**src/rtl/pe_result_serializer_if.sv**
```systemverilog
// rtl/pe_result_serializer_if.sv - vector-in / lane-stream-out handshake bundle
interface pe_result_serializer_if #(
    parameter int ARRAY_SIZE = 4,
    parameter int DATA_WIDTH = 8
);
    localparam int IDX_W = (ARRAY_SIZE > 1) ? $clog2(ARRAY_SIZE) : 1;

    logic                                 in_valid;
    logic                                 in_ready;
    logic [ARRAY_SIZE-1:0][DATA_WIDTH-1:0] in_data;
    logic                                 out_valid;
    logic                                 out_ready;
    logic [DATA_WIDTH-1:0]                out_data;
    logic [IDX_W-1:0]                     out_idx;
    logic                                 out_last;

    // master: the surrounding environment (array upstream, consumer downstream)
    modport master (
        output in_valid, in_data, out_ready,
        input  in_ready, out_valid, out_data, out_idx, out_last
    );

    // slave: the serializer itself
    modport slave (
        input  in_valid, in_data, out_ready,
        output in_ready, out_valid, out_data, out_idx, out_last
    );
endinterface

```
**src/rtl/pe_result_serializer.sv**
```systemverilog
// rtl/pe_result_serializer.sv - shadows a packed lane vector and streams it lane by lane
module pe_result_serializer #(
    parameter int ARRAY_SIZE = 4,
    parameter int DATA_WIDTH = 8
) (
    input  logic                     clk,
    input  logic                     rst,
    pe_result_serializer_if.slave    bus,
    output logic                     busy
);
    localparam int IDX_W = (ARRAY_SIZE > 1) ? $clog2(ARRAY_SIZE) : 1;
    localparam logic [IDX_W-1:0] LAST_IDX = IDX_W'(ARRAY_SIZE - 1);

    typedef enum logic {
        IDLE = 1'b0,
        SEND = 1'b1
    } state_e;

    state_e                                state_q, state_d;
    logic [IDX_W-1:0]                      cnt_q, cnt_d;
    logic [ARRAY_SIZE-1:0][DATA_WIDTH-1:0] shadow_q, shadow_d;

    always_ff @(posedge clk) begin
        if (rst) begin
            state_q  <= IDLE;
            cnt_q    <= '0;
            shadow_q <= '0;
        end else begin
            state_q  <= state_d;
            cnt_q    <= cnt_d;
            shadow_q <= shadow_d;
        end
    end

    always_comb begin
        state_d  = state_q;
        cnt_d    = cnt_q;
        shadow_d = shadow_q;
        case (state_q)
            IDLE: begin
                if (bus.in_valid) begin
                    state_d  = SEND;
                    cnt_d    = '0;
                    shadow_d = bus.in_data;
                end
            end
            SEND: begin
                if (bus.out_ready) begin
                    if (cnt_q == LAST_IDX) begin
                        state_d = IDLE;
                        cnt_d   = '0;
                    end else begin
                        cnt_d = cnt_q + IDX_W'(1);
                    end
                end
            end
            default: state_d = IDLE;
        endcase
    end

    // Every output is decoded from registered state only; stale shadow data is masked in IDLE.
    assign bus.in_ready  = (state_q == IDLE);
    assign bus.out_valid = (state_q == SEND);
    assign busy          = (state_q == SEND);
    assign bus.out_data  = (state_q == SEND) ? shadow_q[cnt_q] : '0;
    assign bus.out_idx   = cnt_q;
    assign bus.out_last  = (state_q == SEND) && (cnt_q == LAST_IDX);
endmodule

```
**src/flat_wrapper.sv**
```systemverilog
// flat-port wrapper written by rule: the top's interface ports become plain ports
module pe_result_serializer_flat 
#(
    parameter int ARRAY_SIZE = 4,
    parameter int DATA_WIDTH = 8
)
  (clk, rst, busy, bus_in_valid, bus_in_data, bus_out_ready, bus_in_ready, bus_out_valid, bus_out_data, bus_out_idx, bus_out_last);
  pe_result_serializer_if #(.ARRAY_SIZE(ARRAY_SIZE), .DATA_WIDTH(DATA_WIDTH)) bus_i ();
  input  logic clk;
  input  logic rst;
  output logic busy;
  input wire logic [$bits(bus_i.in_valid)-1:0] bus_in_valid;
  input wire logic [$bits(bus_i.in_data)-1:0] bus_in_data;
  input wire logic [$bits(bus_i.out_ready)-1:0] bus_out_ready;
  output wire logic [$bits(bus_i.in_ready)-1:0] bus_in_ready;
  output wire logic [$bits(bus_i.out_valid)-1:0] bus_out_valid;
  output wire logic [$bits(bus_i.out_data)-1:0] bus_out_data;
  output wire logic [$bits(bus_i.out_idx)-1:0] bus_out_idx;
  output wire logic [$bits(bus_i.out_last)-1:0] bus_out_last;
  assign bus_i.in_valid = bus_in_valid;
  assign bus_i.in_data = bus_in_data;
  assign bus_i.out_ready = bus_out_ready;
  assign bus_in_ready = bus_i.in_ready;
  assign bus_out_valid = bus_i.out_valid;
  assign bus_out_data = bus_i.out_data;
  assign bus_out_idx = bus_i.out_idx;
  assign bus_out_last = bus_i.out_last;
  pe_result_serializer #(.ARRAY_SIZE(ARRAY_SIZE), .DATA_WIDTH(DATA_WIDTH)) u_core (.clk(clk), .rst(rst), .bus(bus_i), .busy(busy));
endmodule
```
**config.mk**
```make
export PLATFORM = ihp-sg13g2
export DESIGN_NAME = pe_result_serializer_flat
export DESIGN_NICKNAME = d
export VERILOG_FILES = /design/src/rtl/pe_result_serializer_if.sv /design/src/rtl/pe_result_serializer.sv /design/src/flat_wrapper.sv
export SDC_FILE = /design/constraint.sdc
export NUM_CORES = 1
export LEC_CHECK = 0
export ABC_CLOCK_PERIOD_IN_PS = 2800
export BUFFER_PORTS_ARGS = -buffer_cell sg13g2_buf_2
export CAP_MARGIN = 10
export CELL_PAD_IN_SITES_DETAIL_PLACEMENT = 2
export CELL_PAD_IN_SITES_GLOBAL_PLACEMENT = 2
export CORE_ASPECT_RATIO = 1.75
export CORE_MARGIN = 20
export CORE_UTILIZATION = 40
export CTS_CLUSTER_SIZE = 4
export DETAILED_ROUTE_END_ITERATION = 16
export PLACE_DENSITY_LB_ADDON = 0.1
export RECOVER_POWER = 50
export SETUP_SLACK_MARGIN = 0.2
export SYNTH_ARGS = -nofsm -noshare
export SYNTH_HDL_FRONTEND = slang
export SYNTH_SLANG_ARGS = --single-unit
```
**constraint.sdc**
```tcl
create_clock -name clk -period 2.8 [get_ports clk]
set_clock_uncertainty 0.2 [all_clocks]
set_input_delay 0.28 -clock clk [delete_from_list [all_inputs] [get_ports clk]]
set_output_delay 0.28 -clock clk [all_outputs]
set_load 0.02 [all_outputs]
```
==> metrics.md, run 1 <==
| Metric | Value |
|---|---|
| Largest area contributor in the netlist | dfrbpq_1 |
| Die Ht | 164 um |
| Worst-path fanout max | 8 |
| Relative slew slack | 82.3% |
| Final Cycle Share | 62.7% |
| Starting density of the core | 41.4% |
| Number of buffers created by CTS | 9 |
| Routed via count | 1,440 |
| Worst Hold Path Cells | 3 |
| H-Tree Depth | 3 |
| Post-CTS Setup Repair Bufs | 0 |
| Fillers | 563 |
| Layout Area Growth over Synthesis | 20.9% |
| Share of cells above drive strength 1 | 36.0% |
| DPL Wire Length | 5860 um |
| All-layer global routing usage | 5.89% |
| Post-route DRC violation count | 0 |
| CTS tree | built |
| Diode count | 0 |
| Hold EP | u_core.shadow_q[27]$_SDFFE_PP0P_ |
| Die extent in x | 111 um |
| Worst-Skew Late Latency | 230 ps |
| Initial antenna violation count | 0 |
| Data required time at the worst endpoint | 2320 ps |
| Min Tclk post-route | 1750 ps |
| Syn Area/Cell | 19.8 um2 |
| Top FF cell, synth | dfrbpq_1 |
| Setup crit end kind | primary output |
| Die Footprint | 18,300 um2 |
| # clock sinks | 35 |
| Final Hold Fails | 0 |
| GRT overflow | 0 |
| Mapped cell area | 3540 um2 |
| Clk buf depth | 2 |
| Reg2reg setup slack | 1220 ps |
| Tap Cells | 0 |
| Synth area leaders | dfrbpq_1 (48%), a21oi_2 (12%), nand2_2 (9.2%), mux4_1 (8.6%), nand2_1 (7.2%) |
| Peak Freq | 570 MHz |
| Slew Viols, Final | 0 |
| Measured slew at the worst slew-check pin | 444 ps |
| Setup repair after global routing missed its margin | no |
| R2R cell count | 5 |
| Netlist cell types | 22 |
| Number of global-route vias before repair | 1,640 |
| Maximum Capacitance Violations | 0 |
| Seq/Total Area, Yosys | 48.5% |
| Worst Path Arrival | 1270 ps |
| Crit path from | u_core.bus.out_idx[0]$_SDFFE_PP0P_ |
| Crit path kind | reg2out |
| Count of boundary I/O pins | 50 |
| # rows | 32 |
| Routed Antenna Nets | 0 |
| Crit path launch type | flop |
| Wire per inst | 25.7 um |
| Setup TNS Final | 0 ps |
| Syn Inst Count | 179 |
| Final Net Count | 316 |
| Final setup violating endpoints | 0 |
| Post-synth top area share | 48.5% |
| Footprint of the multi-input gates | 1500 um2 |
| Final WL | 7270 um |
| Cell Count Post-Placement | 264 |
| R2R Path End | u_core.shadow_q[20]$_SDFFE_PP0P_ |
| Post-CTS sizing | 0 |
| Hold Crit Class | in2reg |
| Max-fanout violation count | 0 |
| Total power | 1080 uW |
| Commonest cells in the synthesized netlist | dfrbpq_1 (35), nand2_1 (35), a21oi_2 (30), nand2_2 (30), and2_1 (10) |
| Status | complete, no violations |
| Via density | 5.09 |
| Pleak | 0.278 uW |
| Starting DRT DRC Count | 48 |
| Yosys reg bits | 35 |
| Warnings, synthesis | 1 |
| R2R Path Start | u_core.bus.out_valid$_SDFF_PP0_ |
| Non-filler cells, final | 283 |
| Worst Min Path Start | bus_in_data[27] |
| PortBufs | 49 |
| VDD IR-drop max | 2.50 mV |
| Global-route wire length before repair | 11,200 um |
| Sequential standard cell area | 1710 um2 |
| Clock transition at path regs | 40 ps |
| Post-CTS Hold Fix Bufs | 0 |
| Power Dens Cells | 252 nW/um2 |
| Largest net degree at the start of global routing | 9 |
| CTS Root Cell | buf_4 |
| Placer Congestion | 0.503 |
| Core ar. | 8530 um2 |
| DR pass1 iterations | 4 |
metal layers:
| metal | routed length (um) | track usage [%] | vias to the layer above |
|---|---|---|---|
| Metal1 | - | - | 803 |
| Metal2 | 4330 | 16.8 | 629 |
| Metal3 | 2890 | 7.99 | 8 |
| Metal4 | 48 | 0 | 0 |
| Metal5 | 0 | 0 | - |
report_power, final:
| group | internal [uW] | switching, uW |
|---|---|---|
| combinational | 50.0 | 60.5 |
| clock | 123 | 126 |
| sequential | 707 | 10.3 |
| total | 880 | 197 |
kinds of logic (layout without fill, tap and decap cells):
kind of cell	Yosys count	after routing	share of synthesized area [%]
AOI/OAI and AO/OA	37	37	14.2
buffers and inverters	16	86	7.49
DFF	35	35	48.5
muxes	8	8	8.62
other	1	35	0.205
and+or+nand+nor	82	82	21.0
per-stage QoR:
step | setup slack (ps) | instance area (um2) | hold WS [ps] | util (%)
finish | 1050 | 4280 | 14.0 | 50.1
global route | 967 | 4280 | 4.51 | 50.1
CTS | 1030 | 4250 | 3.87 | 49.8
detailed placement | 1180 | 4090 | 101 | 47.9
global placement | 1220 | 4090 | 92.8 | 47.9
floorplan | 1560 | 3780 | 73.5 | -
layout by cell type (no fill, tap or decap):
master and n:
or3_1 1, a21oi_2 30, o21ai_1 1, nor2b_1 2, buf_4 9, nand2_2 18
a22oi_1 1, dlygate4sd3_1 5, tiehi 35, nand2_1 47, a21oi_1 5, dfrbpq_1 35
buf_2 45, inv_1 6, or2_1 1, nor2_1 1, and2_1 10, mux4_1 8
nand2b_1 1, nand3b_1 1, buf_1 21
how the worst max path moves through the flow:
stage	end	slack, ps	cells past startpoint
global route	bus_out_data[6]	970	4
floorplan	bus_out_data[5]	1560	3
CTS	bus_out_data[3]	1030	4
detailed placement	u_core.shadow_q[20]$_SDFFE_PP0P_	1180	6
finish	bus_out_data[3]	1050	4
global placement	u_core.shadow_q[22]$_SDFFE_PP0P_	1220	6
state kept, by name (all words and copies together) (netlist names):
register,cells
u_core.bus.out_idx,2
u_core.shadow_q,32
u_core.bus.out_valid,1
final cells by class:
type	count	share of cell area, %
clock buffers	9	3.05
repair buffers	71	15.0
flip-flops and latches	35	40.1
inverters	1	0.127
tie cells	35	5.94
multi-input cells	127	35.1
clock inverters	5	0.636
worst max-delay path, stage by stage, from the launching register on:
cell,delay [ps]
dfrbpq_1,290
buf_1,280
mux4_1,290
and2_1,80
buf_2,100
(Power assumes the default switching activity.)
==> inputs of run 2 (changes only) <==
- ABC_AREA: default -> 1
- ABC_CLOCK_PERIOD_IN_PS: 2800 -> 1600
- CORE_UTILIZATION: 40 -> 30
- clock period: 2.8 -> 1.6 ns (I/O delays scaled with it)
==> run 2 against run 1 <==
Non-clock buffer count grew 50; largest cell class unchanged; global-route usage grew 0.22 points; clock power grew 80%; highest routed layer unchanged; critical endpoint unchanged; via count grew 30%.
==> metrics.md, run 2 <==
| Metric | Value |
|---|---|
| Simple logic cell fraction of the synthesized area | 18.0% (-3.0 points) |
| VDD IR-drop max | 2.92 mV (+17%) |
| Measured slew at the worst slew-check pin | 194 ps (-250 ps) |
| Top FF cell, synth | dfrbpq_1 |
| Global-route wire length before repair | 13,700 um (+22%) |
| Worst-Skew Late Latency | 230 ps (about the same) |
| Wire per inst | 24.0 um (-6.4%) |
| Placed cell areas | 4030 um2 (-1.6%) |
| Synth area leaders | dfrbpq_1 (51%), a21oi_1 (9.2%), o21ai_1 (8.6%), nor2_1 (8.0%), inv_1 (5.4%) |
| # rows | 36 (+13%) |
| CTS Root Cell | buf_4 |
| Syn Inst Count | 231 (+29%) |
| DR pass1 iterations | 4 (unchanged) |
| Pleak | 0.383 uW (+38%) |
| Mapped cell area | 3360 um2 (-5.1%) |
| CTS tree | built |
| Diode count | 0 (unchanged) |
| All-layer global routing usage | 6.12% (+0.22 points) |
| Placer Congestion | 0.516 (+2.7%) |
| Die extent in x | 120 um (+8.0%) |
| Yosys reg bits | 35 (unchanged) |
| Most common cell in the netlist | nor2_1 |
| Setup TNS Final | 0 ps (unchanged) |
| Routed via count | 1,873 (+30%) |
| DPL Wire Length | 6720 um (+15%) |
| Die Footprint | 21,600 um2 (+18%) |
| Most frequent cells in the layout | buf_2 (44), inv_1 (38), dlygate4sd3_1 (36), tiehi (35) |
| Crit path kind | reg2out |
| Worst Min Path Start | u_core.shadow_q[5]$_SDFFE_PP0P_ |
| Total power | 2030 uW (+89%) |
| Status | complete, no violations |
| Final WL | 9190 um (+26%) |
| Final setup violating endpoints | 0 (unchanged) |
| Count of boundary I/O pins | 50 (unchanged) |
| Fillers | 744 (+32%) |
| PortBufs | 49 (unchanged) |
| Largest net degree at the start of global routing | 9 (unchanged) |
| Die Ht | 180 um (+9.5%) |
| Worst Path Arrival | 1030 ps (-240 ps) |
| Final Cycle Share | 86.9% |
| Number of buffers created by CTS | 9 (unchanged) |
| Core Util, Final | 46.7% (-3.4 points) |
| Crit path launch type | flop |
| Post-route DRC violation count | 0 (unchanged) |
| Slew Viols, Final | 0 (unchanged) |
| Complex-gate fraction of the synthesized area | 17.8% (+3.7 points) |
| Worst-path fanout max | 8 (unchanged) |
| Power Dens Cells | 402 nW/um2 (+60%) |
| Largest area contributor in the netlist | dfrbpq_1 |
| Share of cells above drive strength 1 | 20.7% (-15 points) |
| Crit path from | u_core.bus.out_idx[0]$_SDFFE_PP0P_ |
| R2R Path Start | u_core.bus.out_valid$_SDFF_PP0_ |
| Via density | 4.90 (-3.6%) |
| # clock sinks | 35 (unchanged) |
| Hold Crit Class | reg2reg |
| Largest family of logic cells by synthesized area | simple AND/OR/NAND/NOR gates |
| Clk buf depth | 2 (unchanged) |
| Seq/Total Area, Yosys | 51.1% (+2.6 points) |
| GRT overflow | 0 (unchanged) |
| Number of global-route vias before repair | 2,083 (+27%) |
| Maximum Capacitance Violations | 0 (unchanged) |
| Setup repair after global routing missed its margin | yes |
| Starting DRT DRC Count | 74 (+54%) |
| Netlist cell types | 17 (-23%) |
| Setup crit end kind | primary output |
| Tap Cells | 0 (unchanged) |
| Final Hold Fails | 0 (unchanged) |
| Core ar. | 10,800 um2 (+27%) |
| Final Net Count | 415 (+31%) |
| Relative slew slack | 92.2% (+10 points) |
| Commonest non-fill, non-tap cell in the layout | buf_2 |
| Clock transition at path regs | 40 ps (about the same) |
| Routed Antenna Nets | 0 (unchanged) |
| Data required time at the worst endpoint | 1240 ps (-1080 ps) |
| Xor/xnor share of the synthesized area | 0% (unchanged) |
| Most flop-heavy register | u_core.shadow_q |
| Largest register FFs | 32 (unchanged) |
| Peak Freq | 719 MHz |
| Warnings, synthesis | 1 (unchanged) |
| Starting density of the core | 31.0% (-10 points) |
| Initial antenna violation count | 0 (unchanged) |
| Finished Cell Area | 5060 um2 (+18%) |
| Max-fanout violation count | 0 (unchanged) |
| H-Tree Depth | 3 (unchanged) |
| Syn Area/Cell | 14.5 um2 (-26%) |
| Commonest cells in the synthesized netlist | nor2_1 (37), dfrbpq_1 (35), a21oi_1 (34), inv_1 (33), o21ai_1 (32) |
| Post-synth top area share | 51.1% (+2.6 points) |
| Min Tclk post-route | 1390 ps |
| Mux cell area share after synthesis | 0% (-8.6 points) |
| Layout Area Growth over Synthesis | 50.8% |
run 2: final timing paths:
check                           slack [ps]                              end  cells after the start
worst min-delay path                    90  u_core.shadow_q[5]$_SDFFE_PP0P_                      2
worst min register to register          90  u_core.shadow_q[5]$_SDFFE_PP0P_                      2
worst max register to register         240  u_core.shadow_q[0]$_SDFFE_PP0P_                      6
worst max-delay path                   210                  bus_out_data[3]                      7
run 2: report_power, final:
group / internal, uW / switching [uW]
Sequential: 1260 / 24.7
Combinational: 154 / 149
Clock: 215 / 232
Total: 1630 / 406
run 2: layout make-up:
class / count / area [um2] / share of cell area, %
clock buffer: 9 / 131 / 2.58
timing repair buffer: 121 / 1470 / 29.0
inverter: 35 / 198 / 3.91
multi-input combinational: 142 / 1260 / 25.0
clock inverter: 5 / 27.2 / 0.538
sequential: 35 / 1720 / 33.9
tie: 35 / 254 / 5.02
run 2: logic make-up after synthesis:
group	after synthesis
other	1
and+or+nand+nor	76
DFF	35
buffers and inverters	53
AOI/OAI and AO/OA	66
run 2: per-layer routing:
layer	vias up	wire [um]	share of wire (%)	track usage, %
Metal5	-	0	0	0
Metal4	0	65	0.71	0
Metal3	8	3450	38	8.37
Metal2	829	5670	62	17.3
Metal1	1036	-	-	-
run 2: metrics by stage:
stage	cells	setup slack, ps	hold WS [ps]
floorplan	265	476	18.7
global placement	323	309	75.3
detailed placement	323	311	82.0
CTS	373	190	94.2
global route	382	116	106
finish	382	209	90.1
run 2: repair_timing:
item / CTS / global route
endpoints found under the hold margin: 34 / 0
setup buffers: 0 / 9
hold buffers: 36 / 0
pin swaps: 0 / 18
gates resized for setup: 12 / 30
setup endpoints to repair: 8 / 11
gates cloned: 0 / 0
run 2: critical path: stages, from the launching register on:
cell and delay (ps):
dfrbpq_1 280, inv_4 70, buf_8 100, nand3_1 40
nand2_1 70, nor2_1 90, nor2_1 50, buf_2 100
==> inputs of run 3 (changes only) <==
- ABC_AREA: 1 -> 0
- CORE_UTILIZATION: 30 -> 33
==> run 3 against run 2 <==
Via count is 19% lower; first-iteration DRC count is 47% lower; non-clock buffer count is 13 lower; largest cell class unchanged; core utilization is 0.91 points higher; sequential share of layout area is 1.2 points higher; wire length is 17% lower; critical endpoint is now bus_out_data[2]; sequential cell count stayed put; highest routed layer is now Metal3; register-to-register slack better by 80 ps; die area is 3.1% lower.
==> metrics.md, run 3 (synthesized netlist as in run 1, its figures left out) <==
| Metric | Value |
|---|---|
| Status | complete, no violations |
| Via density | 4.77 (-2.7%) |
| Maximum Capacitance Violations | 0 (unchanged) |
| Diode count | 0 (unchanged) |
| Clock transition at path regs | 40 ps (about the same) |
| Core ar. | 10,300 um2 (-5.1%) |
| Setup repair after global routing missed its margin | no |
| Hold Crit Class | in2reg |
| Routed length on Metal2 | 4550 um (-20%) |
| Setup crit end kind | primary output |
| Starting density of the core | 34.4% (+3.4 points) |
| CTS Root Cell | buf_4 |
| Pleak | 0.360 uW (-6.2%) |
| # clock sinks | 35 (unchanged) |
| Crit path to | bus_out_data[2] |
| Peak Freq | 745 MHz (+3.6%) |
| Finished Cell Area | 4900 um2 (-3.3%) |
| Crit path launch type | flop |
| Routed wl Metal3 | 3080 um (-11%) |
| Min Tclk post-route | 1340 ps (-48.7 ps) |
| Post-route DRC violation count | 0 (unchanged) |
| CTS tree | built |
| Starting DRT DRC Count | 39 (-47%) |
| Worst-Skew Late Latency | 220 ps (about the same) |
| # rows | 35 (-2.8%) |
| Final Hold Fails | 0 (unchanged) |
| Setup TNS Final | 0 ps (unchanged) |
| Relative slew slack | 89.8% (-2.5 points) |
| Highest metal used | Metal3 |
| Layout Area Growth over Synthesis | 38.4% |
| Final Cycle Share | 83.9% (-3.0 points) |
| H-Tree Depth | 3 (unchanged) |
| Placed cell areas | 4160 um2 (+3.4%) |
| Clk buf depth | 2 (unchanged) |
| Final WL | 7630 um (-17%) |
| Cell Count Post-Placement | 269 (-17%) |
| Tap Cells | 0 (unchanged) |
| Crit path kind | reg2out |
| Worst Min Path Start | bus_in_valid |
| Commonest non-fill, non-tap cell in the layout | buf_2 |
| Hold Slack | 62.5 ps (-27.6 ps) |
| Global-route wire length before repair | 12,000 um (-12%) |
| Final setup violating endpoints | 0 (unchanged) |
| Count of boundary I/O pins | 50 (unchanged) |
| PortBufs | 49 (unchanged) |
| Wire length on Metal4 | 0 um (-100%) |
| R2R Path Start | u_core.bus.out_valid$_SDFF_PP0_ |
| GRT overflow | 0 (unchanged) |
| Crit path from | u_core.bus.out_idx[0]$_SDFFE_PP0P_ |
| Initial antenna violation count | 0 (unchanged) |
| Max-fanout violation count | 0 (unchanged) |
| Measured slew at the worst slew-check pin | 257 ps (+62.3 ps) |
| Die extent in x | 118 um (-1.4%) |
| Die Footprint | 20,900 um2 (-3.1%) |
| Share of cells above drive strength 1 | 35.9% (+15 points) |
| R2R cell count | 4 (-2) |
| DR pass1 iterations | 4 (unchanged) |
| Routed Antenna Nets | 0 (unchanged) |
| Routed via count | 1,526 (-19%) |
| Wire per inst | 23.8 um (-0.82%) |
| Most frequent cells in the layout | buf_2 (47), nand2_1 (40), dlygate4sd3_1 (35), tiehi (35), dfrbpq_1 (33) |
| Largest net degree at the start of global routing | 9 (unchanged) |
| Placer Congestion | 0.508 (-1.5%) |
| R2R Path End | u_core.shadow_q[3]$_SDFFE_PP0P_ |
| Worst-path fanout max | 8 (unchanged) |
| Slew Viols, Final | 0 (unchanged) |
| DPL Wire Length | 5950 um (-11%) |
| Most flop-heavy register | u_core.shadow_q |
| Power Dens Cells | 395 nW/um2 (-1.7%) |
| Number of global-route vias before repair | 1,770 (-15%) |
| Largest register FFs | 32 (unchanged) |
| Final Net Count | 353 (-15%) |
| VDD IR-drop max | 4.47 mV (+53%) |
| Number of buffers created by CTS | 9 (unchanged) |
| All-layer global routing usage | 5.34% (-0.77 points) |
| Core Util, Final | 47.6% (+0.91 points) |
| Die Ht | 177 um (-1.7%) |
| Worst Path Arrival | 980 ps (-50 ps) |
| Non-filler cells, final | 320 (-16%) |
| Reg2reg setup slack | 320 ps (+80 ps) |
| Data required time at the worst endpoint | 1240 ps (about the same) |
==> run 3: area by class of cell <==
class | instances | area (um2)
Sequential cell | 35 | 1720
Fill cell | 670 | 5390
Tie cell | 35 | 254
Inverter | 1 | 5.44
Multi-Input combinational cell | 127 | 1510
Timing Repair Buffer | 108 | 1250
Clock inverter | 5 | 27.2
Clock buffer | 9 | 131
==> run 3: repair_timing <==
action | CTS | global route
resized for setup | 3 | 3
endpoints found under the setup margin | 9 | 9
setup buffers | 0 | 2
endpoints found under the hold margin | 34 | 0
hold buffers | 35 | 0
==> run 3: worst max-delay path, stage by stage, from the launching register on <==
cell      delay [ps]
dfrbpq_2         270
buf_4            170
mux4_1           140
and2_1            90
buf_2            100
==> run 3: stage by stage <==
| stage | power (uW) | setup WS [ps] |
|---|---|---|
| floorplan | 1410 | 480 |
| global placement | 1470 | 321 |
| detailed placement | 1470 | 305 |
| CTS | 1960 | 210 |
| global route | 2010 | 190 |
| finish | 1930 | 258 |
==> run 3: layer usage <==
metal,vias up,track usage [%]
Metal4,0,0
Metal3,0,7.18
Metal2,647,15.3
Metal1,879,-
Metal5,-,0
==> run 3: worst min-delay path by stage <==
| stage | end | slack (ps) | depth (start not counted) |
|---|---|---|---|
| 2_1_floorplan | u_core.bus.out_valid$_SDFF_PP0_ | 30 | 1 |
| 6_report | u_core.bus.out_idx[0]$_SDFFE_PP0P_ | 60 | 4 |
| 3_3_place_gp | u_core.shadow_q[15]$_SDFFE_PP0P_ | 90 | 2 |
| 5_1_grt | u_core.shadow_q[27]$_SDFFE_PP0P_ | 100 | 4 |
| 3_5_place_dp | u_core.shadow_q[15]$_SDFFE_PP0P_ | 90 | 2 |
| 4_1_cts | u_core.bus.out_idx[0]$_SDFFE_PP0P_ | 50 | 4 |
==> run 3: power by group <==
part	switching, uW	internal (uW)
clock network	215	215
logic	113	135
registers	17.4	1240
